**config.mk**
```make
export PLATFORM = ihp-sg13g2
export DESIGN_NAME = led_counter_param
export DESIGN_NICKNAME = d
export VERILOG_FILES = /design/src/rtl/led_counter_pkg.sv /design/src/rtl/tick_sync_edge.sv /design/src/rtl/led_counter_param.sv
export SDC_FILE = /design/constraint.sdc
export NUM_CORES = 1
export LEC_CHECK = 0
export BUFFER_PORTS_ARGS = -buffer_cell sg13g2_buf_2
export CORE_MARGIN = 24
export CORE_UTILIZATION = 30
export CTS_CLUSTER_DIAMETER = 150
export DETAILED_ROUTE_END_ITERATION = 16
export PLACE_DENSITY_LB_ADDON = 0.05
export SYNTH_ARGS = -nofsm -noshare
export SYNTH_HDL_FRONTEND = slang
export SYNTH_SLANG_ARGS = --single-unit
```
**constraint.sdc**
```tcl
create_clock -name fpga_clk -period 1.35 [get_ports fpga_clk]
set_input_delay 0.135 -clock fpga_clk [delete_from_list [all_inputs] [get_ports fpga_clk]]
set_output_delay 0.135 -clock fpga_clk [all_outputs]
set_load 0.01 [all_outputs]
```
**src/rtl/led_counter_pkg.sv**
```systemverilog
// led_counter_pkg
// Shared definitions for the LED counter family.
//   mode_t : encoding of the 2-bit mode input (up, down, hold, bounce)
//   dir_t  : bounce direction state (up / down)
package led_counter_pkg;

    typedef enum logic [1:0] {
        MODE_UP     = 2'b00,
        MODE_DOWN   = 2'b01,
        MODE_HOLD   = 2'b10,
        MODE_BOUNCE = 2'b11
    } mode_t;

    typedef enum logic {
        DIR_UP   = 1'b0,
        DIR_DOWN = 1'b1
    } dir_t;

endpackage

```
**src/rtl/tick_sync_edge.sv**
```systemverilog
// tick_sync_edge
// Synchronises a slow asynchronous level into fpga_clk and emits a one-cycle
// pulse on each of its rising edges.
//   fpga_clk      in  system clock
//   sys_init_ctrl in  synchronous active-high reset
//   async_in      in  asynchronous slow input
//   tick          out one-cycle pulse per rising edge of async_in
// Every flop resets to 1, so an input already high at reset release is
// treated as "already seen" and produces no pulse until it goes low and
// then high again.
module tick_sync_edge #(
    parameter int unsigned SYNC_STAGES = 2
) (
    input  logic fpga_clk,
    input  logic sys_init_ctrl,
    input  logic async_in,
    output logic tick
);

    logic [SYNC_STAGES-1:0] sync_reg;
    logic                   s_prev_reg;
    logic                   s_last;

    assign s_last = sync_reg[SYNC_STAGES-1];

    always_ff @(posedge fpga_clk) begin
        if (sys_init_ctrl) begin
            sync_reg   <= '1;
            s_prev_reg <= 1'b1;
        end else begin
            sync_reg   <= {sync_reg[SYNC_STAGES-2:0], async_in};
            s_prev_reg <= s_last;
        end
    end

    assign tick = s_last & ~s_prev_reg;

endmodule

```
**src/rtl/led_counter_param.sv**
```systemverilog
// led_counter_param
// Parametrised LED counter clocked by fpga_clk; the slow tick is treated as a
// count enable after synchronisation and edge detection.
//   fpga_clk      in  system clock
//   sys_init_ctrl in  synchronous active-high reset
//   tick_in       in  slow asynchronous tick, counted on its rising edge
//   mode          in  00 up, 01 down, 10 hold, 11 bounce
//   load          in  synchronous load strobe (beats a coincident tick)
//   load_val      in  load value, clamped to MAX
//   led           out current count
//   term_pulse    out one-cycle pulse after a tick that found led at the limit
module led_counter_param
    import led_counter_pkg::*;
#(
    parameter int unsigned      WIDTH       = 8,
    parameter logic [WIDTH-1:0] MAX         = {WIDTH{1'b1}},
    parameter bit               SATURATE    = 1'b0,
    parameter int unsigned      SYNC_STAGES = 2
) (
    input  logic             fpga_clk,
    input  logic             sys_init_ctrl,
    input  logic             tick_in,
    input  logic [1:0]       mode,
    input  logic             load,
    input  logic [WIDTH-1:0] load_val,
    output logic [WIDTH-1:0] led,
    output logic             term_pulse
);

    logic             tick;
    logic [WIDTH-1:0] led_reg;
    logic [WIDTH-1:0] led_next;
    dir_t             dir_reg;
    dir_t             dir_next;
    logic             term_reg;
    logic             term_next;
    logic             at_max;
    logic             at_zero;
    logic [WIDTH-1:0] one_val;
    mode_t            mode_sel;

    tick_sync_edge #(
        .SYNC_STAGES(SYNC_STAGES)
    ) u_tick_sync_edge (
        .fpga_clk     (fpga_clk),
        .sys_init_ctrl(sys_init_ctrl),
        .async_in     (tick_in),
        .tick         (tick)
    );

    assign at_max   = (led_reg == MAX);
    assign at_zero  = (led_reg == '0);
    assign mode_sel = mode_t'(mode);

    // Constant 1 at WIDTH bits, valid even for WIDTH == 1.
    always_comb begin
        one_val    = '0;
        one_val[0] = 1'b1;
    end

    always_comb begin
        led_next  = led_reg;
        dir_next  = dir_reg;
        term_next = 1'b0;
        if (load) begin
            // Load wins over a same-cycle tick; direction is left alone.
            led_next = (load_val > MAX) ? MAX : load_val;
        end else if (tick) begin
            case (mode_sel)
                MODE_UP: begin
                    if (at_max) begin
                        term_next = 1'b1;
                        led_next  = SATURATE ? MAX : '0;
                    end else begin
                        led_next = led_reg + 1'b1;
                    end
                end
                MODE_DOWN: begin
                    if (at_zero) begin
                        term_next = 1'b1;
                        led_next  = SATURATE ? '0 : MAX;
                    end else begin
                        led_next = led_reg - 1'b1;
                    end
                end
                MODE_BOUNCE: begin
                    // Reversal steps away from the limit on the same tick,
                    // so the limit value is shown for exactly one tick.
                    if (dir_reg == DIR_UP) begin
                        if (at_max) begin
                            term_next = 1'b1;
                            led_next  = MAX - 1'b1;
                            dir_next  = DIR_DOWN;
                        end else begin
                            led_next = led_reg + 1'b1;
                        end
                    end else begin
                        if (at_zero) begin
                            term_next = 1'b1;
                            led_next  = one_val;
                            dir_next  = DIR_UP;
                        end else begin
                            led_next = led_reg - 1'b1;
                        end
                    end
                end
                default: begin
                    // Hold: tick ignored.
                end
            endcase
        end
    end

    always_ff @(posedge fpga_clk) begin
        if (sys_init_ctrl) begin
            led_reg  <= '0;
            dir_reg  <= DIR_UP;
            term_reg <= 1'b0;
        end else begin
            led_reg  <= led_next;
            dir_reg  <= dir_next;
            term_reg <= term_next;
        end
    end

    assign led        = led_reg;
    assign term_pulse = term_reg;

endmodule

```
* After elaboration in Yosys (flattened, before gate mapping)
Index checks and enable logic that the tools add are counted.
** Storage, ports and cells
- Register bits after elaboration :: 13
- Input bits :: 14
- Output and inout bits :: 9
- Word-level logic and storage cells :: 35
** Operators by class
- Add/sub/neg operators :: 2
- Eq/ne operators :: 3
- Muxes and demuxes :: 14
- Bitwise gates (word level) :: 4
- Reduce and logical (&&, ||, !) cells :: 7
** Operators by type and width (number)
- $mux W8 :: 7
- $pmux W8 S3 :: 1
- $add A8 B1 Y8 const B :: 1
- $eq A8 B8 Y1 const B :: 1
- $logic_not A8 Y1 :: 1
- $sub A8 B1 Y8 const B :: 1
- $mux W1 :: 5
- $reduce_bool A4 Y1 :: 1
- $not A1 Y1 :: 3
- $pmux W1 S3 :: 1
- $reduce_and A3 Y1 :: 1
- $reduce_or A3 Y1 :: 1
- $eq A2 B1 Y1 const B :: 1
- $eq A2 B2 Y1 const B :: 1
- $logic_not A2 Y1 :: 1
- $reduce_and A2 Y1 :: 1
- $reduce_bool A2 Y1 :: 1
- $and A1 B1 Y1 :: 1

* Depth between registers and ports, before layout
Gate-level depths: netlist of run 1.
- Depth after elaboration :: 6
- Depth in mapped cells :: 7

* Modules after synthesis
A second synthesis of run 1 with hierarchy kept.
** Second synthesis, totals
- Cell total of the unflattened synthesis :: 154
- Area total of the unflattened synthesis :: 2019.4 µm²
** By module, submodules not included
- led_counter_param :: times used 1, cells each 146, area each 1828.9 µm²
- tick_sync_edge :: times used 1, cells each 8, area each 190.5 µm²

* Worst setup path before layout of run 1
OpenSTA, ideal clock, no wires.
- Path type :: register to register
- Start point :: register led_reg[0] (netlist: led[0])
- End point :: register led_reg[7] (netlist: led[7])
- Library setup time :: 0.138 ns
- Arrival time :: 1.035 ns
- Required time :: 1.212 ns
- Path slack :: 0.177 ns
- Cell stages (with the launch flop) :: 7
- Buffers on the path :: 1
- Cells stage by stage :: dfrbpq_1 buf_16 nand4_1 nor2_2 or3_1 nand4_1 a221oi_1
** On the way
- Cells in the longest elaborated chain, start to end :: 6
- Elaborated cells between the ends (all ways) :: 12
- Classes of those cells :: add/sub: 2; eq/ne: 1; mux: 8; reduce/logical: 1
** Ends and longest elaborated chain
- start, declared :: line led_counter_param.sv:31 : logic [WIDTH-1:0] led_reg;
- start signal, assigned :: line led_counter_param.sv:120 : led_reg <= led_next;
- $add A8 B1 Y8, or another cell as far along :: line led_counter_param.sv:75, led_counter_param.sv:95
- $mux W8, on equally long branches :: line led_counter_param.sv:90, led_counter_param.sv:98
- $mux W8 :: line led_counter_param.sv:89 : if (dir_reg == DIR_UP) begin
- $pmux W8 S3 * :: line led_counter_param.sv:69 : case (mode_sel)
- $mux W8 * :: line led_counter_param.sv:68 : end else if (tick) begin
- $mux W8 * :: line led_counter_param.sv:65 : if (load) begin
Mark *: on every way between the ends. The rest lies on a longest branch, timed or not. The select of a mux whose other input is x is not followed.
A chain may end at the register's enable or synchronous reset.

* Final worst setup path of run 1
- Start point :: register led_reg[2] (netlist: led[2])
- End point :: register led_reg[7] (netlist: led[7])
The elaborated chain is that of the path after synthesis.

==> impl_metrics.env, run 1 <==
export IMPL_outcome="finished, final reports clean"
export IMPL_hold_class="in -> reg"
export IMPL_worst_pin_slew_ns=0.337
export IMPL_hold_start="tick_in"
export IMPL_drv_fanout=0
export IMPL_grt_ovfl_total=0
export IMPL_nWellTaps=0
export IMPL_yosysTopAreaCell="dfrbpq_1"
export IMPL_area_growth_pct=17.7
export IMPL_ys_top_cells_by_area="dfrbpq_1 (33%), o21ai_1 (8.0%), a21oi_1 (6.6%)"
export IMPL_grt_usage_pct=3.99
export IMPL_hold_violations=0
export IMPL_drv_cap=0
export IMPL_p_comb_share_pct=17.7
export IMPL_drtAntennaViolNets=0
export IMPL_holdBufCountCts=0
export IMPL_grt_max_degree=9
export IMPL_nNetsFinal=207
export IMPL_pin_count=23
export IMPL_reg2reg_depth=5
export IMPL_dp_hpwl_mm=3.77
export IMPL_gp_congestion=0.453
export IMPL_power_share_clock_pct=21.1
export IMPL_synth_top_area_share_pct=33.1
export IMPL_r2r_end="led[7]"
export IMPL_port_buffers=22
export IMPL_synth_common_cells="o21ai_1 (17), a21oi_1 (14), nor2_1 (14)"
export IMPL_insertion_delay_ns=0.19
export IMPL_cts_tree="built"
export IMPL_avgSynthCellArea_um2=13.3
export IMPL_setup_tns_ns=0
export IMPL_startpoint_type="register"
export IMPL_cts_root_buffer="buf_4"
export IMPL_die_w_um=128
export IMPL_synth_seq_cells=13
export IMPL_coreArea_mm2=0.00602
export IMPL_avgRoutedWirePerCell_um=24.4
export IMPL_via_count=1175
export IMPL_slew_headroom_pct=86.5
export IMPL_p_int_uw=679
export IMPL_sw_frac_of_total_pct=23.1
export IMPL_yosysMostFrequentCell="o21ai_1"
export IMPL_grt_pass1_vias=1160
export IMPL_finalClockSkew_ns=0.00921
export IMPL_drtPass1Iterations=4
export IMPL_initial_core_util_pct=31.9
export IMPL_ys_types=29
export IMPL_avgViaCountPerCell=6.12
export IMPL_ys_seq_area_share_pct=33.1
export IMPL_cp_max_fo=7
export IMPL_seqPwrFrac_pct=61.2
export IMPL_die_area_mm2=0.0164
export IMPL_worst_hold_path_endpoint="u_tick_sync_edge.sync_reg[0]"
export IMPL_netSwitchingPower_uw=204
export IMPL_synth_ff_type="dfrbpq_1"
export IMPL_whs_path_depth=2
export IMPL_cp_arrival_ns=1.28
export IMPL_route_detailed_drc=0
export IMPL_clkTransAtPathRegs_ns=0.06
export IMPL_cp_required_ns=1.39
export IMPL_grt_setup_unrepaired="false"
export IMPL_rows=20
export IMPL_wl_mm=4.69
export IMPL_setup_viol=0
export IMPL_initialDrtViolationCount=50
export IMPL_placement_cell_area_mm2=0.00221
export IMPL_finalCritPeriodShare_pct=91.8
export IMPL_cts_buffer_depth=2
export IMPL_diodes=0
export IMPL_drive_above_1_share_pct=16.7
export IMPL_largest_reg_flops=8
export IMPL_syn_inst=145
export IMPL_powerDensity_mw_per_mm2=391
export IMPL_antenna_found_initial=0
export IMPL_period_needed_ns=1.24
export IMPL_cts_setup_buffers=0
export IMPL_clock_sink_count=13
export IMPL_worst_setup_path_end_kind="register"
export IMPL_max_clock_freq_ghz=0.807
export IMPL_numCtsBuffers=3
export IMPL_die_h_um=128
export IMPL_critPathKind="reg -> reg"
export IMPL_cts_resized=0
export IMPL_synth_area_mm2=0.00192
export IMPL_r2r_slack_ns=0.11
export IMPL_htree_levels=1
export IMPL_grt_pass1_wl_mm=7.25
export IMPL_stdcell_area_mm2=0.00226
export IMPL_drv_slew=0
export IMPL_ir_drop_uv=2090
export IMPL_yosysWarnings=1
export IMPL_p_leak_nw=236
export IMPL_holdWs_ns=0.120
export IMPL_r2r_start="led[2]"
-- critical path, stage by stage, from the launching register on --
cell and delay [ns]:
dfrbpq_1 0.24, or4_2 0.26, or4_1 0.22, o21ai_1 0.10, nand4_1 0.11, a221oi_1 0.17
-- power groups by stage --
stage	logic [mW]	clock network, mW	registers [mW]
after floorplan	0.103	0	0.551
after global placement	0.156	0	0.548
after detailed placement	0.157	0	0.549
after CTS	0.158	0.193	0.540
after global routing	0.176	0.211	0.542
final	0.157	0.186	0.541
-- cell families (layout without fill, tap and decap cells) --
logic type	count (synthesis)	after routing	share of synthesized area, %
AOI/OAI and AO/OA	40	40	20.9
buffers and inverters	13	48	7.46
xor gates and xnor gates	1	1	0.755
and+or+nand+nor	77	77	37.4
DFF	13	13	33.1
other	1	13	0.378
-- cell usage in the layout (no fill, tap or decap), drive strengths merged --
cell type  synthesis  layout
o21ai             17      17
nor2              17      17
nand2b             5       5
or4                3       3
or3                3       3
a22oi              3       3
and3               2       2
a221oi             6       6
a21oi             14      14
tiehi              1      13
nand4              2       2
or2                7       7
dfrbpq            13      13
and2               1       1
nand3              7       7
nor4               5       5
nor3               6       6
nor2b              7       7
xnor2              1       1
buf                5      39
nand2             12      12
inv                8       9
-- stage by stage --
step	utilization, %	total power, mW	setup WS [ns]	instances
3_5_place_dp	36.7	0.706	0.139	188
3_3_place_gp	36.7	0.704	0.175	188
4_1_cts	37.5	0.891	0.117	192
6_report	37.5	0.883	0.111	192
2_1_floorplan	-	0.653	0.177	157
5_1_grt	37.5	0.929	0.00511	192
-- cell type report --
class	count	area (um^2)
clock inverter	1	5.44
clock buffer	3	43.5
multi-input combinational	118	1130
inverter	8	45.4
timing repair buffer	36	301
tie	13	94.3
fill	432	3760
sequential	13	637
-- routing by layer --
layer | wire [um] | global-route usage (%) | part of all wire [%]
Metal2 | 2380 | 9.90 | 51
Metal3 | 2120 | 6.35 | 45
Metal4 | 192 | 0.144 | 4.1
Metal5 | 0 | 0 | 0
-- worst max path at each step --
stage / slack (ns) / depth (start not counted) / endpoint / from
2_1_floorplan: 0.18 / 6 / led[7] / led[0]
3_3_place_gp: 0.17 / 5 / led[7] / led[2]
3_5_place_dp: 0.14 / 6 / led[2] / led[2]
4_1_cts: 0.12 / 5 / led[7] / led[2]
5_1_grt: 0.005 / 7 / led[1] / led[3]
6_report: 0.11 / 5 / led[7] / led[2]
Note: power is estimated with default switching activity, not from simulation.
==> inputs of run 2 (changes only) <==
--- a/config.mk
+++ b/config.mk
@@ -6,7 +6,7 @@
 export NUM_CORES = 1
 export LEC_CHECK = 0
 export BUFFER_PORTS_ARGS = -buffer_cell sg13g2_buf_2
-export CORE_MARGIN = 24
+export CORE_MARGIN = 30
 export CORE_UTILIZATION = 30
 export CTS_CLUSTER_DIAMETER = 150
 export DETAILED_ROUTE_END_ITERATION = 16
==> constraint.sdc (replaced) <==
create_clock -name fpga_clk -period 1.4 [get_ports fpga_clk]
set_input_delay 0.14 -clock fpga_clk [delete_from_list [all_inputs] [get_ports fpga_clk]]
set_output_delay 0.14 -clock fpga_clk [all_outputs]
set_load 0.01 [all_outputs]
==> run 2 against run 1 <==
  * Sequential share of layout area is the same
  * Core utilization shrank 1.8 points
  * Final area is the same
  * Critical path type unchanged
  * Setup slack gained 0.012 ns
  * Global-route usage shrank 0.74 points
  * Flip-flop and latch count is the same
==> impl_metrics.env, run 2 (synthesis results as in run 1) <==
export IMPL_largest_reg_flops=8
export IMPL_clock_sink_count=13
export IMPL_worst_setup_path_end_kind="register"
export IMPL_p_leak_nw=257
export IMPL_finalWorstSetupSlack_ns=0.123
export IMPL_setup_viol=0
export IMPL_r2r_start="led[0]"
export IMPL_grt_pass1_vias=1127
export IMPL_cts_root_buffer="buf_4"
export IMPL_outcome="finished, final reports clean"
export IMPL_placement_cell_area_mm2=0.00221
export IMPL_dp_hpwl_mm=3.77
export IMPL_startpoint_type="register"
export IMPL_grt_setup_unrepaired="false"
export IMPL_die_area_mm2=0.0196
export IMPL_drtAntennaViolNets=0
export IMPL_r2r_slack_ns=0.12
export IMPL_holdWs_ns=0.126
export IMPL_worst_hold_path_endpoint="u_tick_sync_edge.sync_reg[0]"
export IMPL_nWellTaps=0
export IMPL_cts_buffer_depth=2
export IMPL_drtPass1Iterations=4
export IMPL_rows=21
export IMPL_cts_resized=0
export IMPL_dp_slack_ns=0.151
export IMPL_avgViaCountPerCell=5.98
export IMPL_drive_above_1_share_pct=16.7
export IMPL_cts_tree="built"
export IMPL_pin_count=23
export IMPL_clkTransAtPathRegs_ns=0.06
export IMPL_setup_tns_ns=0
export IMPL_wl_metal4_um=109
export IMPL_nNetsFinal=207
export IMPL_period_needed_ns=1.28
export IMPL_die_w_um=140
export IMPL_grt_usage_pct=3.25
export IMPL_avgRoutedWirePerCell_um=24.3
export IMPL_finalClockSkew_ns=0.00617
export IMPL_fillers=440
export IMPL_cp_max_fo=7
export IMPL_initialDrtViolationCount=62
export IMPL_route_metal3_wl_mm=2.10
export IMPL_finalCritPeriodShare_pct=91.2
export IMPL_numCtsBuffers=3
export IMPL_max_clock_freq_ghz=0.783
export IMPL_diodes=0
export IMPL_cp_arrival_ns=1.33
export IMPL_area_growth_pct=17.7
export IMPL_cp_required_ns=1.45
export IMPL_holdBufCountCts=0
export IMPL_stdcell_area_mm2=0.00226
export IMPL_antenna_found_initial=0
export IMPL_reg2reg_depth=6
export IMPL_grt_pass1_wl_mm=7.13
export IMPL_port_buffers=22
export IMPL_initial_core_util_pct=30.4
export IMPL_gp_congestion=0.483
export IMPL_ir_drop_uv=5140
export IMPL_cts_setup_buffers=0
export IMPL_grt_max_degree=9
export IMPL_power_uw=846
export IMPL_hold_violations=0
export IMPL_drv_fanout=0
export IMPL_hold_class="in -> reg"
export IMPL_insertion_delay_ns=0.18
export IMPL_layout_common_cells="buf_2 (22), o21ai_1 (17), nor2_1 (14), a21oi_1 (14), buf_1 (14)"
export IMPL_route_detailed_drc=0
export IMPL_whs_path_depth=2
export IMPL_die_h_um=140
export IMPL_drv_slew=0
export IMPL_hold_start="tick_in"
export IMPL_powerDensity_mw_per_mm2=374
export IMPL_wl_metal2_mm=2.46
export IMPL_grt_ovfl_total=0
export IMPL_htree_levels=1
export IMPL_worst_pin_slew_ns=0.328
export IMPL_r2r_end="led[7]"
export IMPL_final_common_cell="buf_2"
export IMPL_wl_mm=4.67
export IMPL_critPathKind="reg -> reg"
export IMPL_via_count=1148
export IMPL_slew_headroom_pct=86.9
export IMPL_drv_cap=0
export IMPL_coreArea_mm2=0.00633
[run 2: report_power, final]
part / internal, mW / switching (mW)
clock: 0.0817 / 0.0944
sequential: 0.510 / 0.0118
combinational: 0.0619 / 0.0858
[run 2: area by class of cell]
type                            count  area [um^2]  share of cell area [%]
Clock buffer                        3         43.5                    1.93
Clock inverter                      1         5.44                   0.241
Tie cell                           13         94.3                    4.17
Timing Repair Buffer               36          301                    13.3
Sequential cell                    13          637                    28.2
Multi-Input combinational cell    118         1130                    50.2
Inverter                            8         45.4                    2.01
[run 2: routing by layer]
metal   vias to the layer above  GRT usage, %  part of all wire, %
Metal1                      611             -                    -
Metal2                      515          8.06                   53
Metal3                       20          5.26                   45
Metal4                        2             0                  2.3
Metal5                        -             0                 0.13
[run 2: worst max-delay path, stage by stage (launching register included)]
cell and delay (ns):
dfrbpq_1 0.24, or4_2 0.28, nor3_1 0.17, nor2b_1 0.19, nand3_1 0.12, nand4_1 0.07
a221oi_1 0.08
[run 2: worst max-delay path by stage]
stage / depth (start not counted) / to / slack [ns] / startpoint
after floorplan: 6 / led[7] / 0.23 / led[0]
after global placement: 6 / led[7] / 0.18 / led[0]
after detailed placement: 6 / led[7] / 0.15 / led[0]
after CTS: 6 / led[7] / 0.13 / led[0]
after global routing: 5 / led[7] / 0.03 / led[2]
final: 6 / led[7] / 0.12 / led[0]
[run 2: through the flow]
| stage | std cells | util, % |
|---|---|---|
| after global routing | 192 | 35.7 |
| after global placement | 188 | 35.0 |
| final | 192 | 35.7 |
| after detailed placement | 188 | 35.0 |
| after floorplan | 157 | - |
| after CTS | 192 | 35.7 |
==> inputs of run 3 (changes only) <==
--- a/config.mk
+++ b/config.mk
@@ -6,6 +6,8 @@
 export NUM_CORES = 1
 export LEC_CHECK = 0
 export BUFFER_PORTS_ARGS = -buffer_cell sg13g2_buf_2
+export CELL_PAD_IN_SITES_DETAIL_PLACEMENT = 1
+export CELL_PAD_IN_SITES_GLOBAL_PLACEMENT = 1
 export CORE_MARGIN = 30
 export CORE_UTILIZATION = 30
 export CTS_CLUSTER_DIAMETER = 150
==> run 3 against run 2 <==
  * Clock-buffer cell count did not move
  * Fmax increased by 2.1%
  * Combinational power rose by 3%
  * Via count increased by 1.9%
  * Die area did not move
  * Sequential power barely moved
  * Register-to-register slack gained 0.03 ns
  * Non-clock buffer count fell by 1
  * Critical endpoint is now led[2]
  * Largest cell class unchanged
==> impl_metrics.env, run 3 (synthesis results as in run 1) <==
export IMPL_holdBufCountCts=0
export IMPL_wl_metal2_mm=2.89
export IMPL_final_common_cell="buf_2"
export IMPL_slowest_stage="or4_2"
export IMPL_nNetsFinal=206
export IMPL_seqPwrFrac_pct=61.5
export IMPL_path_buf_inv=0
export IMPL_grt_pass1_wl_mm=7.96
export IMPL_drv_slew=0
export IMPL_port_buffers=22
export IMPL_cp_startpoint="led[2]"
export IMPL_via_count=1170
export IMPL_grt_usage_pct=3.60
export IMPL_avgViaCountPerCell=6.13
export IMPL_sw_frac_of_total_pct=23.0
export IMPL_initial_core_util_pct=30.4
export IMPL_antenna_found_initial=0
export IMPL_largest_reg_flops=8
export IMPL_die_h_um=140
export IMPL_outcome="finished, final reports clean"
export IMPL_nWellTaps=0
export IMPL_finalCritPeriodShare_pct=89.4
export IMPL_r2r_end="led[2]"
export IMPL_gp_congestion=0.487
export IMPL_htree_levels=1
export IMPL_clkTransAtPathRegs_ns=0.06
export IMPL_netSwitchingPower_uw=196
export IMPL_slew_headroom_pct=85.6
export IMPL_insertion_delay_ns=0.19
export IMPL_grt_setup_unrepaired="false"
export IMPL_p_int_uw=654
export IMPL_cts_root_buffer="buf_4"
export IMPL_pin_count=23
export IMPL_wl_mm=5.20
export IMPL_power_uw=850
export IMPL_setup_viol=0
export IMPL_period_needed_ns=1.25
export IMPL_diodes=0
export IMPL_drtPass1Iterations=4
export IMPL_path_depth=6
export IMPL_worst_pin_slew_ns=0.361
export IMPL_cp_arrival_ns=1.31
export IMPL_layout_common_cells="buf_2 (22), o21ai_1 (17), nor2_1 (14), a21oi_1 (14)"
export IMPL_worst_setup_path_end_kind="register"
export IMPL_dp_slack_ns=0.174
export IMPL_grt_ovfl_total=0
export IMPL_top_layer="Metal4"
export IMPL_powerDensity_mw_per_mm2=377
export IMPL_drive_above_1_share_pct=16.8
export IMPL_max_clock_freq_ghz=0.799
export IMPL_p_comb_share_pct=18.0
export IMPL_cp_required_ns=1.46
export IMPL_cts_buffer_depth=2
export IMPL_grt_max_degree=9
export IMPL_reg2reg_depth=6
export IMPL_r2r_start="led[2]"
export IMPL_p_leak_nw=238
export IMPL_critPathKind="reg -> reg"
export IMPL_critPathMostFrequentCell="a221oi_1"
export IMPL_dp_hpwl_mm=4.22
export IMPL_post_route_util_pct=35.6
export IMPL_route_detailed_drc=0
export IMPL_avgRoutedWirePerCell_um=27.2
export IMPL_cp_max_fo=7
export IMPL_finalClockSkew_ns=0.0103
export IMPL_drv_fanout=0
export IMPL_finalWorstSetupSlack_ns=0.149
export IMPL_power_share_clock_pct=20.5
export IMPL_drtAntennaViolNets=0
export IMPL_hold_class="in -> reg"
export IMPL_holdWs_ns=0.112
export IMPL_setup_tns_ns=0
export IMPL_crit_family="simple AND/OR/NAND/NOR gates"
export IMPL_cts_tree="built"
export IMPL_cts_setup_buffers=0
export IMPL_r2r_slack_ns=0.15
export IMPL_area_growth_pct=17.3
export IMPL_rows=21
export IMPL_clock_sink_count=13
export IMPL_crit_chain="or4_2 > or4_1 > nor2_1 > nor4_1 > a221oi_1 > a221oi_1"
export IMPL_initialDrtViolationCount=56
export IMPL_drv_cap=0
export IMPL_startpoint_type="register"
export IMPL_hold_violations=0
export IMPL_numCtsBuffers=3
export IMPL_crit_end="led[2]"
export IMPL_die_area_mm2=0.0196
export IMPL_ir_drop_uv=2070
export IMPL_wl_metal4_um=37
export IMPL_max_stage_delay_ns=0.26
export IMPL_cts_resized=0
export IMPL_grt_pass1_vias=1193
export IMPL_route_metal3_wl_mm=2.27
export IMPL_coreArea_mm2=0.00633
export IMPL_die_w_um=140
## run 3: per-stage QoR
step                instance area (um^2)  instances
global route                        2250        191
global placement                    2200        187
detailed placement                  2200        187
finish                              2250        191
CTS                                 2250        191
floorplan                           2010        157
## run 3: worst register-to-register path: stages, from the launching register on
cell      delay (ns)
dfrbpq_1        0.25
or4_2           0.26
or4_1           0.21
nor2_1          0.08
nor4_1          0.05
a221oi_1        0.14
a221oi_1        0.13
## run 3: worst min path at each step
stage          slack [ns]  cells after the start                    startpoint                            to
6_report             0.11                      2                       tick_in  u_tick_sync_edge.sync_reg[0]
4_1_cts              0.11                      2                       tick_in  u_tick_sync_edge.sync_reg[0]
5_1_grt              0.11                      2                       tick_in  u_tick_sync_edge.sync_reg[0]
2_1_floorplan        0.20                      1                 sys_init_ctrl                    term_pulse
3_5_place_dp         0.28                      1  u_tick_sync_edge.sync_reg[0]  u_tick_sync_edge.sync_reg[1]
3_3_place_gp         0.27                      1  u_tick_sync_edge.sync_reg[0]  u_tick_sync_edge.sync_reg[1]
## run 3: cell type report
class / instances / area, um^2
Multi-Input combinational cell: 118 / 1130
Clock inverter: 1 / 5.44
Sequential cell: 13 / 637
Tie cell: 13 / 94.3
Fill cell: 514 / 4070
Inverter: 8 / 45.4
Clock buffer: 3 / 43.5
Timing Repair Buffer: 35 / 294
## run 3: layer usage
metal   vias to the layer above  GRT usage (%)
Metal5                        -              0
Metal4                        0              0
Metal3                       14           5.85
Metal2                      550           8.87
Metal1                      606              -
## run 3: power by group through the flow
stage                     clock network, mW  logic (mW)  registers [mW]
final                                 0.175       0.153           0.523
after global routing                  0.194       0.170           0.524
after CTS                             0.183       0.154           0.522
after detailed placement                  0       0.153           0.530
after global placement                    0       0.150           0.529
after floorplan                           0      0.0990           0.531
